`src/rtl/pcs_pkg.sv`:
```
// Shared 10GBASE-R PCS constants and helpers for the receive path.
package pcs_pkg;

    localparam int          BLOCK_W   = 66;
    localparam int          HDR_W     = 2;
    localparam logic [1:0]  SYNC_DATA = 2'b01;
    localparam logic [1:0]  SYNC_CTRL = 2'b10;
    localparam int          SLIP_MOD  = 66;

    // Number of payload words of width dw that make up one 66-bit block.
    function automatic int words_per_block(input int dw);
        return (BLOCK_W - HDR_W) / dw;
    endfunction

endpackage

```
`src/rtl/rx_gearbox_66b.sv`:
```
// RX gearbox: reassembles 66-bit blocks from a raw LSB-first transceiver
// stream and emits them as 64/DATA_WIDTH payload words, with the sync header
// attached to the first word of each block. Alignment can be advanced one bit
// at a time through i_slip.
module rx_gearbox_66b
    import pcs_pkg::*;
#(
    parameter int DATA_WIDTH = 32,
    parameter int HDR_WIDTH  = 2,
    parameter int BUF_WIDTH  = 2*DATA_WIDTH+4
) (
    input  logic                  i_clk,
    input  logic                  i_reset_n,
    input  logic [DATA_WIDTH-1:0] i_rx_data,
    input  logic                  i_rx_valid,
    input  logic                  i_slip,
    output logic [DATA_WIDTH-1:0] o_data,
    output logic [HDR_WIDTH-1:0]  o_hdr,
    output logic                  o_hdr_valid,
    output logic                  o_valid,
    output logic                  o_slip_busy,
    output logic [6:0]            o_slip_cnt
);

    localparam int WPB    = words_per_block(DATA_WIDTH);
    localparam int FILL_W = $clog2(BUF_WIDTH+1);
    localparam int IDX_W  = 2;

    logic [BUF_WIDTH-1:0]  buf_q,  buf_d;
    logic [FILL_W-1:0]     fill_q, fill_d;
    logic [IDX_W-1:0]      word_idx_q, word_idx_d;
    logic                  slip_pend_q, slip_pend_d;
    logic [6:0]            slip_cnt_q, slip_cnt_d;
    logic [DATA_WIDTH-1:0] data_q, data_d;
    logic [HDR_WIDTH-1:0]  hdr_q, hdr_d;
    logic                  valid_q, valid_d;
    logic                  hdr_valid_q, hdr_valid_d;

    // Working values of the combinational step.
    logic [BUF_WIDTH-1:0]  acc_comb;
    logic [BUF_WIDTH-1:0]  hdr_sh;
    logic [BUF_WIDTH-1:0]  data_sh;
    logic [FILL_W-1:0]     total;
    logic [FILL_W-1:0]     need;

    // Merge new word into the accumulator, extract one output word when
    // enough bits are present, and track slip requests.
    always_comb begin
        buf_d       = buf_q;
        fill_d      = fill_q;
        word_idx_d  = word_idx_q;
        slip_pend_d = slip_pend_q;
        slip_cnt_d  = slip_cnt_q;
        data_d      = data_q;
        hdr_d       = hdr_q;
        valid_d     = 1'b0;
        hdr_valid_d = 1'b0;

        if (i_rx_valid) begin
            acc_comb = buf_q | (BUF_WIDTH'(i_rx_data) << fill_q);
            total    = fill_q + FILL_W'(DATA_WIDTH);
        end else begin
            acc_comb = buf_q;
            total    = fill_q;
        end

        // A pending slip makes the first word of a block swallow one extra
        // bit ahead of the header, moving the block boundary by +1.
        if (word_idx_q == '0) begin
            need = FILL_W'(DATA_WIDTH + HDR_WIDTH) + FILL_W'(slip_pend_q);
        end else begin
            need = FILL_W'(DATA_WIDTH);
        end

        hdr_sh  = acc_comb >> slip_pend_q;
        data_sh = acc_comb >> (FILL_W'(HDR_WIDTH) + FILL_W'(slip_pend_q));

        if (total >= need) begin
            buf_d   = acc_comb >> need;
            fill_d  = total - need;
            valid_d = 1'b1;
            if (word_idx_q == '0) begin
                hdr_d       = hdr_sh[HDR_WIDTH-1:0];
                data_d      = data_sh[DATA_WIDTH-1:0];
                hdr_valid_d = 1'b1;
                if (slip_pend_q) begin
                    slip_pend_d = 1'b0;
                    slip_cnt_d  = (slip_cnt_q == 7'(SLIP_MOD-1)) ? 7'd0 : slip_cnt_q + 7'd1;
                end
            end else begin
                data_d = acc_comb[DATA_WIDTH-1:0];
            end
            word_idx_d = (word_idx_q == IDX_W'(WPB-1)) ? '0 : word_idx_q + IDX_W'(1);
        end else begin
            buf_d  = acc_comb;
            fill_d = total;
        end

        // New requests are taken only when none is outstanding; a request
        // that arrives on a header emit lands on the following block.
        if (i_slip && !slip_pend_q) begin
            slip_pend_d = 1'b1;
        end
    end

    // State and output registers with synchronous active-low reset.
    always_ff @(posedge i_clk) begin
        if (!i_reset_n) begin
            buf_q       <= '0;
            fill_q      <= '0;
            word_idx_q  <= '0;
            slip_pend_q <= 1'b0;
            slip_cnt_q  <= '0;
            data_q      <= '0;
            hdr_q       <= '0;
            valid_q     <= 1'b0;
            hdr_valid_q <= 1'b0;
        end else begin
            buf_q       <= buf_d;
            fill_q      <= fill_d;
            word_idx_q  <= word_idx_d;
            slip_pend_q <= slip_pend_d;
            slip_cnt_q  <= slip_cnt_d;
            data_q      <= data_d;
            hdr_q       <= hdr_d;
            valid_q     <= valid_d;
            hdr_valid_q <= hdr_valid_d;
        end
    end

    assign o_data      = data_q;
    assign o_hdr       = hdr_q;
    assign o_valid     = valid_q;
    assign o_hdr_valid = hdr_valid_q;
    assign o_slip_busy = slip_pend_q;
    assign o_slip_cnt  = slip_cnt_q;

    // The accumulator never overflows: fill stays below the buffer width.
    a_fill_bound: assert property (@(posedge i_clk) disable iff (!i_reset_n)
                                   fill_q < FILL_W'(BUF_WIDTH));

endmodule

```
`config.mk`:
```
export PLATFORM = ihp-sg13g2
export DESIGN_NAME = rx_gearbox_66b
export DESIGN_NICKNAME = d
export VERILOG_FILES = /design/src/rtl/pcs_pkg.sv /design/src/rtl/rx_gearbox_66b.sv
export SDC_FILE = /design/constraint.sdc
export NUM_CORES = 1
export LEC_CHECK = 0
export BUFFER_PORTS_ARGS = -buffer_cell sg13g2_buf_2
export CORE_ASPECT_RATIO = 1.25
export CORE_MARGIN = 25
export CORE_UTILIZATION = 43
export CTS_BUF_LIST = sg13g2_buf_8
export DETAILED_ROUTE_END_ITERATION = 8
export PLACE_DENSITY = 0.59
export SLEW_MARGIN = 20
export SYNTH_ARGS = -nofsm -noshare
export SYNTH_HDL_FRONTEND = slang
export SYNTH_SLANG_ARGS = --single-unit
```
`constraint.sdc`:
```
create_clock -name i_clk -period 2.94 [get_ports i_clk]
set_input_delay 0.588 -clock i_clk [delete_from_list [all_inputs] [get_ports i_clk]]
set_output_delay 0.588 -clock i_clk [all_outputs]
set_load 0.01 [all_outputs]
```
==> reports/metrics.cfg, run 1 <==
[status]
outcome=finished, violations left
violations=fanout limit

[cts]
cts.sink_count=121
cts.clk_slew.worst_paths_ns=0.02
root_buffer=buf_8
cts-buffers-inserted=49
cts_resized=0
clock_latency_ns=0.31
clk_path_buf_depth=3
h-tree-depth=5
cts_setup_buffers=0
cts_tree=done
postCtsHoldBufs=0

[finish]
fillers=2530
layout.nets=1428
drive_above_1_share_pct=11.2
area_growth_pct=12.0
antennaDiodeCount=0

[worst_setup_path]
path_buf_inv=4
worstPathCellList=buf_2 > buf_1 > nand2b_1 > nor3_1 > buf_1 > buf_1 > a21oi_1 > o21ai_1 > a221oi_1 > nor2_1
worst-setup-path-type=in -> reg
cp-start-kind=input pin
cpPeakStageDelay_ns=0.50
cp-startpoint=i_rx_valid
crit_family=buffers and inverters
cpMostUsedCell=buf_1
cp_max_fo=8
regToRegStartpoint=fill_q[3]
slowest_stage=nor3_1
critical_path_required_ns=3.12
crit_path_end_kind=flip-flop
cp.arrival_ns=2.48

[place]
gp_congestion=0.555
hpwl_microns=42200
numPortBuffers=79

[floorplanning]
fp.dieH_microns=280
dieArea_sq_mm=0.0657
taps=0
start_util_pct=43.8
die_x_microns=234
core_sq_mm=0.0417
io_pins=80
fp-row-count=60

[sta]
timing.final.crit_period_ns=2.30
max_clock_freq_mhz=435
drv_slew=0
rsz0062_at_grt=no
worst_pin_slew_ns=0.607
relSlewSlack_pct=75.8
drv_fanout=1
clock-skew-final_ns=0.00728
fin_tns_setup_ns=0
finalCritPeriodShare_pct=78.3
hold_viol=0
finalSetupViolations=0

[synth]
ys.flop_type=dfrbpq_1
synthCells=1129
ys_types=40
seq_area_frac_synth_pct=32.5
netlist_area_sq_mm=0.0183
avgSynthCellArea_sq_um=16.2
synth-seq-cells=121
synth_warnings=1

[detailed_routing]
vias=10100
routedWlPerCell_microns=37.3
post-route-drc-count=0
drt-total-wl_microns=52200
detail_route.iter0.violations=882
detail-route-antenna-nets=0
dr.pass1.iters=5
via_per_inst=7.21

[global_route]
first_global_vias=9784
antenna_found_initial=0
grt_pass1_wl_microns=76100
grt_overflow_total=0
grt_usage_pct=10.4
grt_start_max_net_pins=17

[pwr]
ir_drop_mv=6.78
powerDensity_mw_per_mm2=444
p_total_mw=9.09
power.leakage_nw=1420

[hold_path]
hold_path.class=reg -> reg
worstHoldStart=o_hdr[0]

[run]
drv_cap=0

## sequential cells by signal (all words and copies together) (netlist names)
| signal | cells |
|---|---|
| buf_q | 68 |
| o_data | 32 |
| fill_q | 7 |
| o_slip_cnt | 7 |
| o_hdr | 2 |
| word_idx_q | 2 |
| o_hdr_valid | 1 |
| o_slip_busy | 1 |
| o_valid | 1 |
## cells in the mapped netlist, drive strengths merged (6+ instances only)
master  instances  share of area [%]
nand4          11               0.66
mux4           56                 12
nand3          40                2.0
nor2           93                3.8
a21o           41                2.9
nand3b          6               0.42
and2           46                2.3
nor3           21                1.1
and3            6               0.42
xnor2           8               0.64
a221oi         39                3.1
buf           127                9.0
nand2b         37                1.8
or2             8               0.40
nor4           11               0.83
mux2           80                8.0
a22oi          60                3.6
nand2          78                3.1
dfrbpq        121                 32
inv            25               0.80
and4            6               0.48
nor2b          17               0.84
o21ai         100                5.0
a21oi          83                4.2
## layout make-up
type                    count  area (sq um)  area share [%]
flip-flops and latches    121          5930            29.0
multi-input cells         855         10500            51.5
tie cells                 121           878            4.29
repair buffers            219          1770            8.64
clock buffers              49          1160            5.65
clock inverters             7          38.1           0.186
inverters                  25           147           0.718
## per-layer routing
| layer | part of all wire (%) | global-route usage (%) | routed length [microns] |
|---|---|---|---|
| Metal2 | 48 | 25.7 | 24900 |
| Metal4 | 7.7 | 0.636 | 4030 |
| Metal5 | 0.19 | 0 | 97 |
| Metal3 | 44 | 16.3 | 23100 |
## metrics by stage
stage	hold WS [ns]	setup slack (ns)	cells	cell area, sq um	utilization, %
floorplan	0.258	1.17	1249	19100	-
global placement	0.280	0.439	1341	19300	46.2
detailed placement	0.293	0.419	1341	19300	46.2
CTS	0.299	0.657	1397	20500	49.1
global route	0.313	0.434	1397	20500	49.1
finish	0.292	0.639	1397	20500	49.1
## worst paths after layout
path | to | cells after the start | slack (ns)
setup / recovery | o_data[12] | 10 | 0.64
hold / removal | o_hdr[0] | 2 | 0.29
setup reg to reg | buf_q[11] | 10 | 0.64
hold reg to reg | o_hdr[0] | 2 | 0.29
## placed cells by master, fill, tap and decap left out, types with 37 or more instances in the layout
master / count
tiehi: 121
buf_8: 50
buf_2: 89
a21o_1: 41
buf_1: 129
and2_1: 46
dfrbpq_1: 121
mux2_1: 79
a221oi_1: 39
mux4_1: 56
a22oi_1: 60
a21oi_1: 82
nand3_1: 40
nand2_1: 77
nand2b_1: 37
nor2_1: 88
o21ai_1: 100
## worst reg2reg max path: cells and delay by family, from the launching register on
kind / cells / stage delay (ns)
simple gates: 2 / 0.54
buf+inv: 3 / 0.57
flops: 1 / 0.23
compound gates: 3 / 0.34
mux: 2 / 0.50
## cells by family after synthesis
kind of cell | after synthesis | synth area share [%]
buf+inv | 152 | 9.81
mux | 136 | 19.6
flops | 121 | 32.5
simple gates | 386 | 18.6
other cells | 1 | 0.0397
compound gates | 323 | 18.6
xor+xnor | 10 | 0.795
## where the power goes
part | switching [mW] | internal, mW
Sequential | 0.161 | 2.90
Combinational | 2.56 | 1.66
Clock | 0.594 | 1.22
Total | 3.32 | 5.77
No activity file was read; power rests on OpenSTA's default activity.
==> run 2, diff against run 1 <==
--- a/config.mk
+++ b/config.mk
@@ -5,13 +5,14 @@
 export SDC_FILE = /design/constraint.sdc
 export NUM_CORES = 1
 export LEC_CHECK = 0
+export ABC_AREA = 1
 export BUFFER_PORTS_ARGS = -buffer_cell sg13g2_buf_2
 export CORE_ASPECT_RATIO = 1.25
 export CORE_MARGIN = 25
 export CORE_UTILIZATION = 43
 export CTS_BUF_LIST = sg13g2_buf_8
 export DETAILED_ROUTE_END_ITERATION = 8
-export PLACE_DENSITY = 0.59
+export PLACE_DENSITY = 0.62
 export SLEW_MARGIN = 20
 export SYNTH_ARGS = -nofsm -noshare
 export SYNTH_HDL_FRONTEND = slang
==> constraint.sdc (replaced) <==
create_clock -name i_clk -period 1.89 [get_ports i_clk]
set_input_delay 0.378 -clock i_clk [delete_from_list [all_inputs] [get_ports i_clk]]
set_output_delay 0.378 -clock i_clk [all_outputs]
set_load 0.01 [all_outputs]
==> reports/metrics.cfg, run 2 <==
[status]
outcome=finished, violations left
violations=fanout limit

[synth]
synthTopCellsByCount=nand2_1, nand3_1, dfrbpq_1, nor2_1, a21oi_1
synth_top_area_share_pct=36.7  ; +4.3 points
synth_warnings=1  ; unchanged
synth-seq-cells=121  ; unchanged
yosys.area.top_type=dfrbpq_1
synth_most_common_cell=nand2_1
netlist_area_sq_mm=0.0161  ; -12%
ys_types=30  ; -25%
synthCells=1360  ; +20%
ys.flop_type=dfrbpq_1
yosys-top-cells-area=dfrbpq_1, nand2_1, nand3_1, a21oi_1, nor2_1
seq_area_frac_synth_pct=36.7  ; +4.3 points
avgSynthCellArea_sq_um=11.9  ; -27%

[finish]
top_register=buf_q
fillers=2286  ; -9.6%
layout.cells.non_filler=1743  ; +25%
layout_common_cells=nand2_1, nand3_1, buf_1, tiehi, dfrbpq_1
area_growth_pct=25.0
final_util_pct=55.1  ; +6.1 points
layout.nets=1774  ; +24%
layout_commonest_cell=nand2_1
drive_above_1_share_pct=12.8  ; +1.6 points
final_area_sq_mm=0.0202  ; -1.4%
antennaDiodeCount=0  ; unchanged
largest_reg_flops=68  ; unchanged

[cts]
clk_path_buf_depth=3  ; unchanged
cts.sink_count=121  ; unchanged
cts_tree=done
clock_latency_ns=0.30  ; about the same
root_buffer=buf_8
h-tree-depth=5  ; unchanged
postCtsHoldBufs=0  ; unchanged
cts-buffers-inserted=49  ; unchanged
cts.clk_slew.worst_paths_ns=0.02  ; about the same

[detailed_routing]
detail_route.iter0.violations=649  ; -26%
detail-route-antenna-nets=0  ; unchanged
drt-total-wl_microns=43400  ; -17%
vias=10200  ; +1.1%
post-route-drc-count=0  ; unchanged
dr.pass1.iters=4  ; -1
via_per_inst=5.84  ; -19%
routedWlPerCell_microns=24.9  ; -33%

[worst_setup_path]
cp-start-kind=flip-flop
cp-startpoint=fill_q[0]
crit_path_end_kind=flip-flop
worst-setup-path-type=reg -> reg
regToRegStartpoint=fill_q[0]
cp_max_fo=7  ; -1
critical_path_required_ns=2.07  ; -1.05 ns
cp.arrival_ns=1.89  ; -0.59 ns
reg2reg_slack_ns=0.18  ; -0.46 ns

[hold_path]
hold_path.class=in -> reg
worstHoldStart=i_slip

[sta]
drv_fanout=1  ; unchanged
worst_pin_slew_ns=0.352  ; -0.255 ns
drv_slew=0  ; unchanged
fin_tns_setup_ns=0  ; unchanged
setup_ws_ns=0.181  ; -0.459 ns
finalSetupViolations=0  ; unchanged
holdWs_ns=0.283  ; -0.00940 ns
hold_viol=0  ; unchanged
clock-skew-final_ns=0.00574  ; -0.00153 ns
relSlewSlack_pct=86.0  ; +10 points
finalCritPeriodShare_pct=90.4
rsz0062_at_grt=yes
max_clock_freq_mhz=585
timing.final.crit_period_ns=1.71

[place]
numPortBuffers=79  ; unchanged
gp_congestion=0.510  ; -8.2%
dp_cells=1682  ; +25%
place_ws_ns=0.0167  ; -0.402 ns
dpl_cell_area_sq_mm=0.0189  ; -2.1%
hpwl_microns=36700  ; -13%

[global_route]
grt_pass1_wl_microns=66800  ; -12%
grt_usage_pct=9.57  ; -0.82 points
first_global_vias=10100  ; +3.0%
grt_start_max_net_pins=17  ; unchanged
antenna_found_initial=0  ; unchanged
grt_overflow_total=0  ; unchanged

[floorplanning]
io_pins=80  ; unchanged
dieArea_sq_mm=0.0595  ; -9.4%
taps=0  ; unchanged
die_x_microns=223  ; -4.7%
core_sq_mm=0.0366  ; -12%
fp.dieH_microns=267  ; -4.9%
fp-row-count=56  ; -6.7%
start_util_pct=44.1  ; +0.30 points

[pwr]
power.leakage_nw=1100  ; -22%
ir_drop_mv=18.0  ; +170%
powerDensity_mw_per_mm2=725  ; +63%
p_total_mw=14.6  ; +61%

[run]
drv_cap=0  ; unchanged

-- run 2: where the power goes --
| group | total (mW) | internal (mW) | switching, mW |
|---|---|---|---|
| clock network | 2.80 | 1.90 | 0.898 |
| logic | 7.01 | 2.51 | 4.50 |
| registers | 4.80 | 4.58 | 0.217 |
| total | 14.6 | 9.00 | 5.62 |
-- run 2: cell type report --
cell class                      count  area [sq um]  area share [%]
Inverter                           74           439            2.18
Timing Repair Buffer              291          2700            13.4
Clock buffer                       49          1160            5.73
Tie cell                          121           878            4.35
Clock inverter                      7          38.1           0.189
Multi-Input combinational cell   1080          9020            44.7
Sequential cell                   121          5930            29.4
-- run 2: path summary, 6_finish.rpt --
check,depth (start not counted),endpoint
min,3,o_slip_busy
min reg2reg,2,word_idx_q[1]
max reg2reg,15,buf_q[23]
max,15,buf_q[23]
-- run 2: logic make-up after synthesis --
group	Yosys count	share of synthesized area, %
AOI/OAI and AO/OA	172	10.2
xor gates and xnor gates	3	0.270
buffers and inverters	158	7.42
DFF	121	36.7
other	1	0.0450
and+or+nand+nor	905	45.3
-- run 2: worst max-delay path, cell delays in order, from the launching register on --
cell	delay, ns
dfrbpq_2	0.21
inv_2	0.06
buf_1	0.12
nand2_1	0.07
nand3_1	0.11
nand3_1	0.07
nand2_1	0.13
o21ai_1	0.18
buf_1	0.12
nand2_1	0.07
nand3_1	0.07
nand2_1	0.12
o21ai_1	0.12
nor2_1	0.05
nor2_1	0.06
nor2_1	0.03
-- run 2: repair_timing --
action / in CTS / in global routing
endpoints found under the setup margin: 0 / 44
setup buffers: 0 / 5
resized for setup: 0 / 13
-- run 2: metal layers --
layer,up-vias,GRT usage [%],wire [microns]
Metal5,-,0,18
Metal4,2,0.701,2590
Metal3,347,14.6,18500
Metal1,5238,-,-
Metal2,4599,24.0,22300
==> run 3, diff against run 2 <==
--- a/config.mk
+++ b/config.mk
@@ -13,6 +13,7 @@
 export CTS_BUF_LIST = sg13g2_buf_8
 export DETAILED_ROUTE_END_ITERATION = 8
 export PLACE_DENSITY = 0.62
+export RECOVER_POWER = 25
 export SLEW_MARGIN = 20
 export SYNTH_ARGS = -nofsm -noshare
 export SYNTH_HDL_FRONTEND = slang
==> reports/metrics.cfg, run 3 (same netlist as run 2, synthesis figures left out) <==
[status]
outcome=finished, violations left
violations=fanout limit

[sta]
rsz0062_at_grt=yes
holdWs_ns=0.283  ; +0.0000860 ns
clock-skew-final_ns=0.00582  ; +0.0000833 ns
drv_fanout=1  ; unchanged
relSlewSlack_pct=86.3  ; +0.36 points
finalCritPeriodShare_pct=91.1  ; +0.68 points
hold_viol=0  ; unchanged
timing.final.crit_period_ns=1.72  ; +0.0129 ns
finalSetupViolations=0  ; unchanged
worst_pin_slew_ns=0.343  ; -0.00895 ns
drv_slew=0  ; unchanged
max_clock_freq_mhz=581  ; -0.75%
fin_tns_setup_ns=0  ; unchanged

[global_route]
use_metal3_pct=14.6  ; unchanged
grt_start_max_net_pins=17  ; unchanged
grt.busiest_layer=Metal2
metal2_usage_pct=24.0  ; unchanged
antenna_found_initial=0  ; unchanged
first_global_vias=10100  ; unchanged
grt_pass1_wl_microns=66800  ; unchanged
grt_usage_pct=9.57  ; unchanged
use_metal4_pct=0.701  ; unchanged
grt_overflow_total=0  ; unchanged

[detailed_routing]
drt-total-wl_microns=43400  ; about the same
via_per_inst=5.85  ; about the same
detail_route.iter0.violations=683  ; +5.2%
post-route-drc-count=0  ; unchanged
detail-route-antenna-nets=0  ; unchanged
dr.pass1.iters=5  ; +1
routedWlPerCell_microns=24.9  ; about the same
vias=10200  ; +0.088%

[worst_setup_path]
cp-start-kind=flip-flop
crit_path_end_kind=flip-flop
crit_family=simple AND/OR/NAND/NOR gates
crit_path_end=buf_q[26]
regToRegStartpoint=fill_q[1]
reg2reg_slack_ns=0.17  ; about the same
timing.rr.end=buf_q[26]
reg2regPathDepth=14  ; -1
cpMostUsedCell=nand3_1
worst-setup-path-type=reg -> reg
slowest_stage=nand2_1
cp.arrival_ns=1.90  ; about the same
crit_cells=14  ; -1
cpPeakStageDelay_ns=0.19  ; -0.02 ns
path_buf_inv=3  ; unchanged
critical_path_required_ns=2.07  ; about the same
cp_max_fo=7  ; unchanged
worstPathCellList=buf_4 > buf_8 > buf_1 > nand3_1 > nand3_1 > nand2_1 > nand2_1 > nand3_1 > nand3_1 > nand2_1 > nand2_1 > nand3_1 > nor2b_1 > nor2_1
cp-startpoint=fill_q[1]

[pwr]
powerDensity_mw_per_mm2=724  ; -0.10%
ir_drop_mv=17.9  ; -0.34%
p_total_mw=14.5  ; -0.46%
power.leakage_nw=1100  ; -0.13%

[floorplanning]
die_x_microns=223  ; unchanged
taps=0  ; unchanged
core_sq_mm=0.0366  ; unchanged
dieArea_sq_mm=0.0595  ; unchanged
start_util_pct=44.1  ; unchanged
fp.dieH_microns=267  ; unchanged
io_pins=80  ; unchanged
fp-row-count=56  ; unchanged

[run]
drv_cap=0  ; unchanged

[cts]
clock_latency_ns=0.30  ; about the same
root_buffer=buf_8
h-tree-depth=5  ; unchanged
cts-buffers-inserted=49  ; unchanged
cts_tree=done
cts.clk_slew.worst_paths_ns=0.02  ; about the same
cts.sink_count=121  ; unchanged
clk_path_buf_depth=3  ; unchanged

[hold_path]
worstHoldStart=i_slip
hold_path.class=in -> reg

[place]
numPortBuffers=79  ; unchanged
gp_congestion=0.510  ; unchanged
dp_cells=1682  ; unchanged
hpwl_microns=36700  ; unchanged

[finish]
area_growth_pct=24.5
top_register=buf_q
antennaDiodeCount=0  ; unchanged
layout.nets=1774  ; unchanged
layout_common_cells=nand2_1, nand3_1, buf_1, tiehi, dfrbpq_1
layout.cells.non_filler=1743  ; unchanged
layout_commonest_cell=nand2_1
drive_above_1_share_pct=10.5  ; -2.3 points
largest_reg_flops=68  ; unchanged

-- run 3: worst min-delay path by stage --
| stage | to | slack [ns] | depth (start not counted) |
|---|---|---|---|
| 2_1_floorplan | word_idx_q[1] | 0.27 | 2 |
| 3_3_place_gp | word_idx_q[1] | 0.27 | 2 |
| 6_report | o_slip_busy | 0.28 | 3 |
| 5_1_grt | o_slip_busy | 0.26 | 3 |
| 4_1_cts | o_slip_busy | 0.26 | 3 |
| 3_5_place_dp | o_data[29] | 0.28 | 2 |
-- run 3: routing by layer --
layer / routed length (microns) / up-vias / share of wire [%]
Metal5: 25 / - / 0.058
Metal4: 2710 / 2 / 6.2
Metal3: 18600 / 328 / 43
Metal2: 22000 / 4622 / 51
Metal1: - / 5243 / -
-- run 3: cell type report --
type | count | area (sq um)
clock buffers | 49 | 1160
clock inverters | 7 | 38.1
fillers | 2301 | 16500
inverters | 74 | 439
multi-input cells | 1080 | 9020
flip-flops and latches | 121 | 5930
tie cells | 121 | 878
repair buffers | 291 | 2630
-- run 3: report_power, final --
group	internal [mW]	switching [mW]
Clock	1.90	0.902
Combinational	2.45	4.50
Sequential	4.58	0.213
Total	8.93	5.61
-- run 3: worst min-delay path: stages --
cell	delay, ns
buf_2	0.06
nor2_1	0.06
nor3_1	0.05
-- run 3: per-stage QoR --
stage / setup slack, ns / utilization, % / cell area (sq um)
floorplan: 0.386 / - / 17000
global placement: 0.0763 / 51.6 / 18900
detailed placement: 0.0167 / 51.6 / 18900
CTS: 0.0859 / 54.8 / 20100
global route: 0.000510 / 54.9 / 20100
finish: 0.168 / 54.9 / 20100
-- run 3: timing repair --
item,in CTS,in global routing
gates resized for setup,0,13
hold buffers,0,0
setup buffers,0,5
setup endpoints to repair,0,44
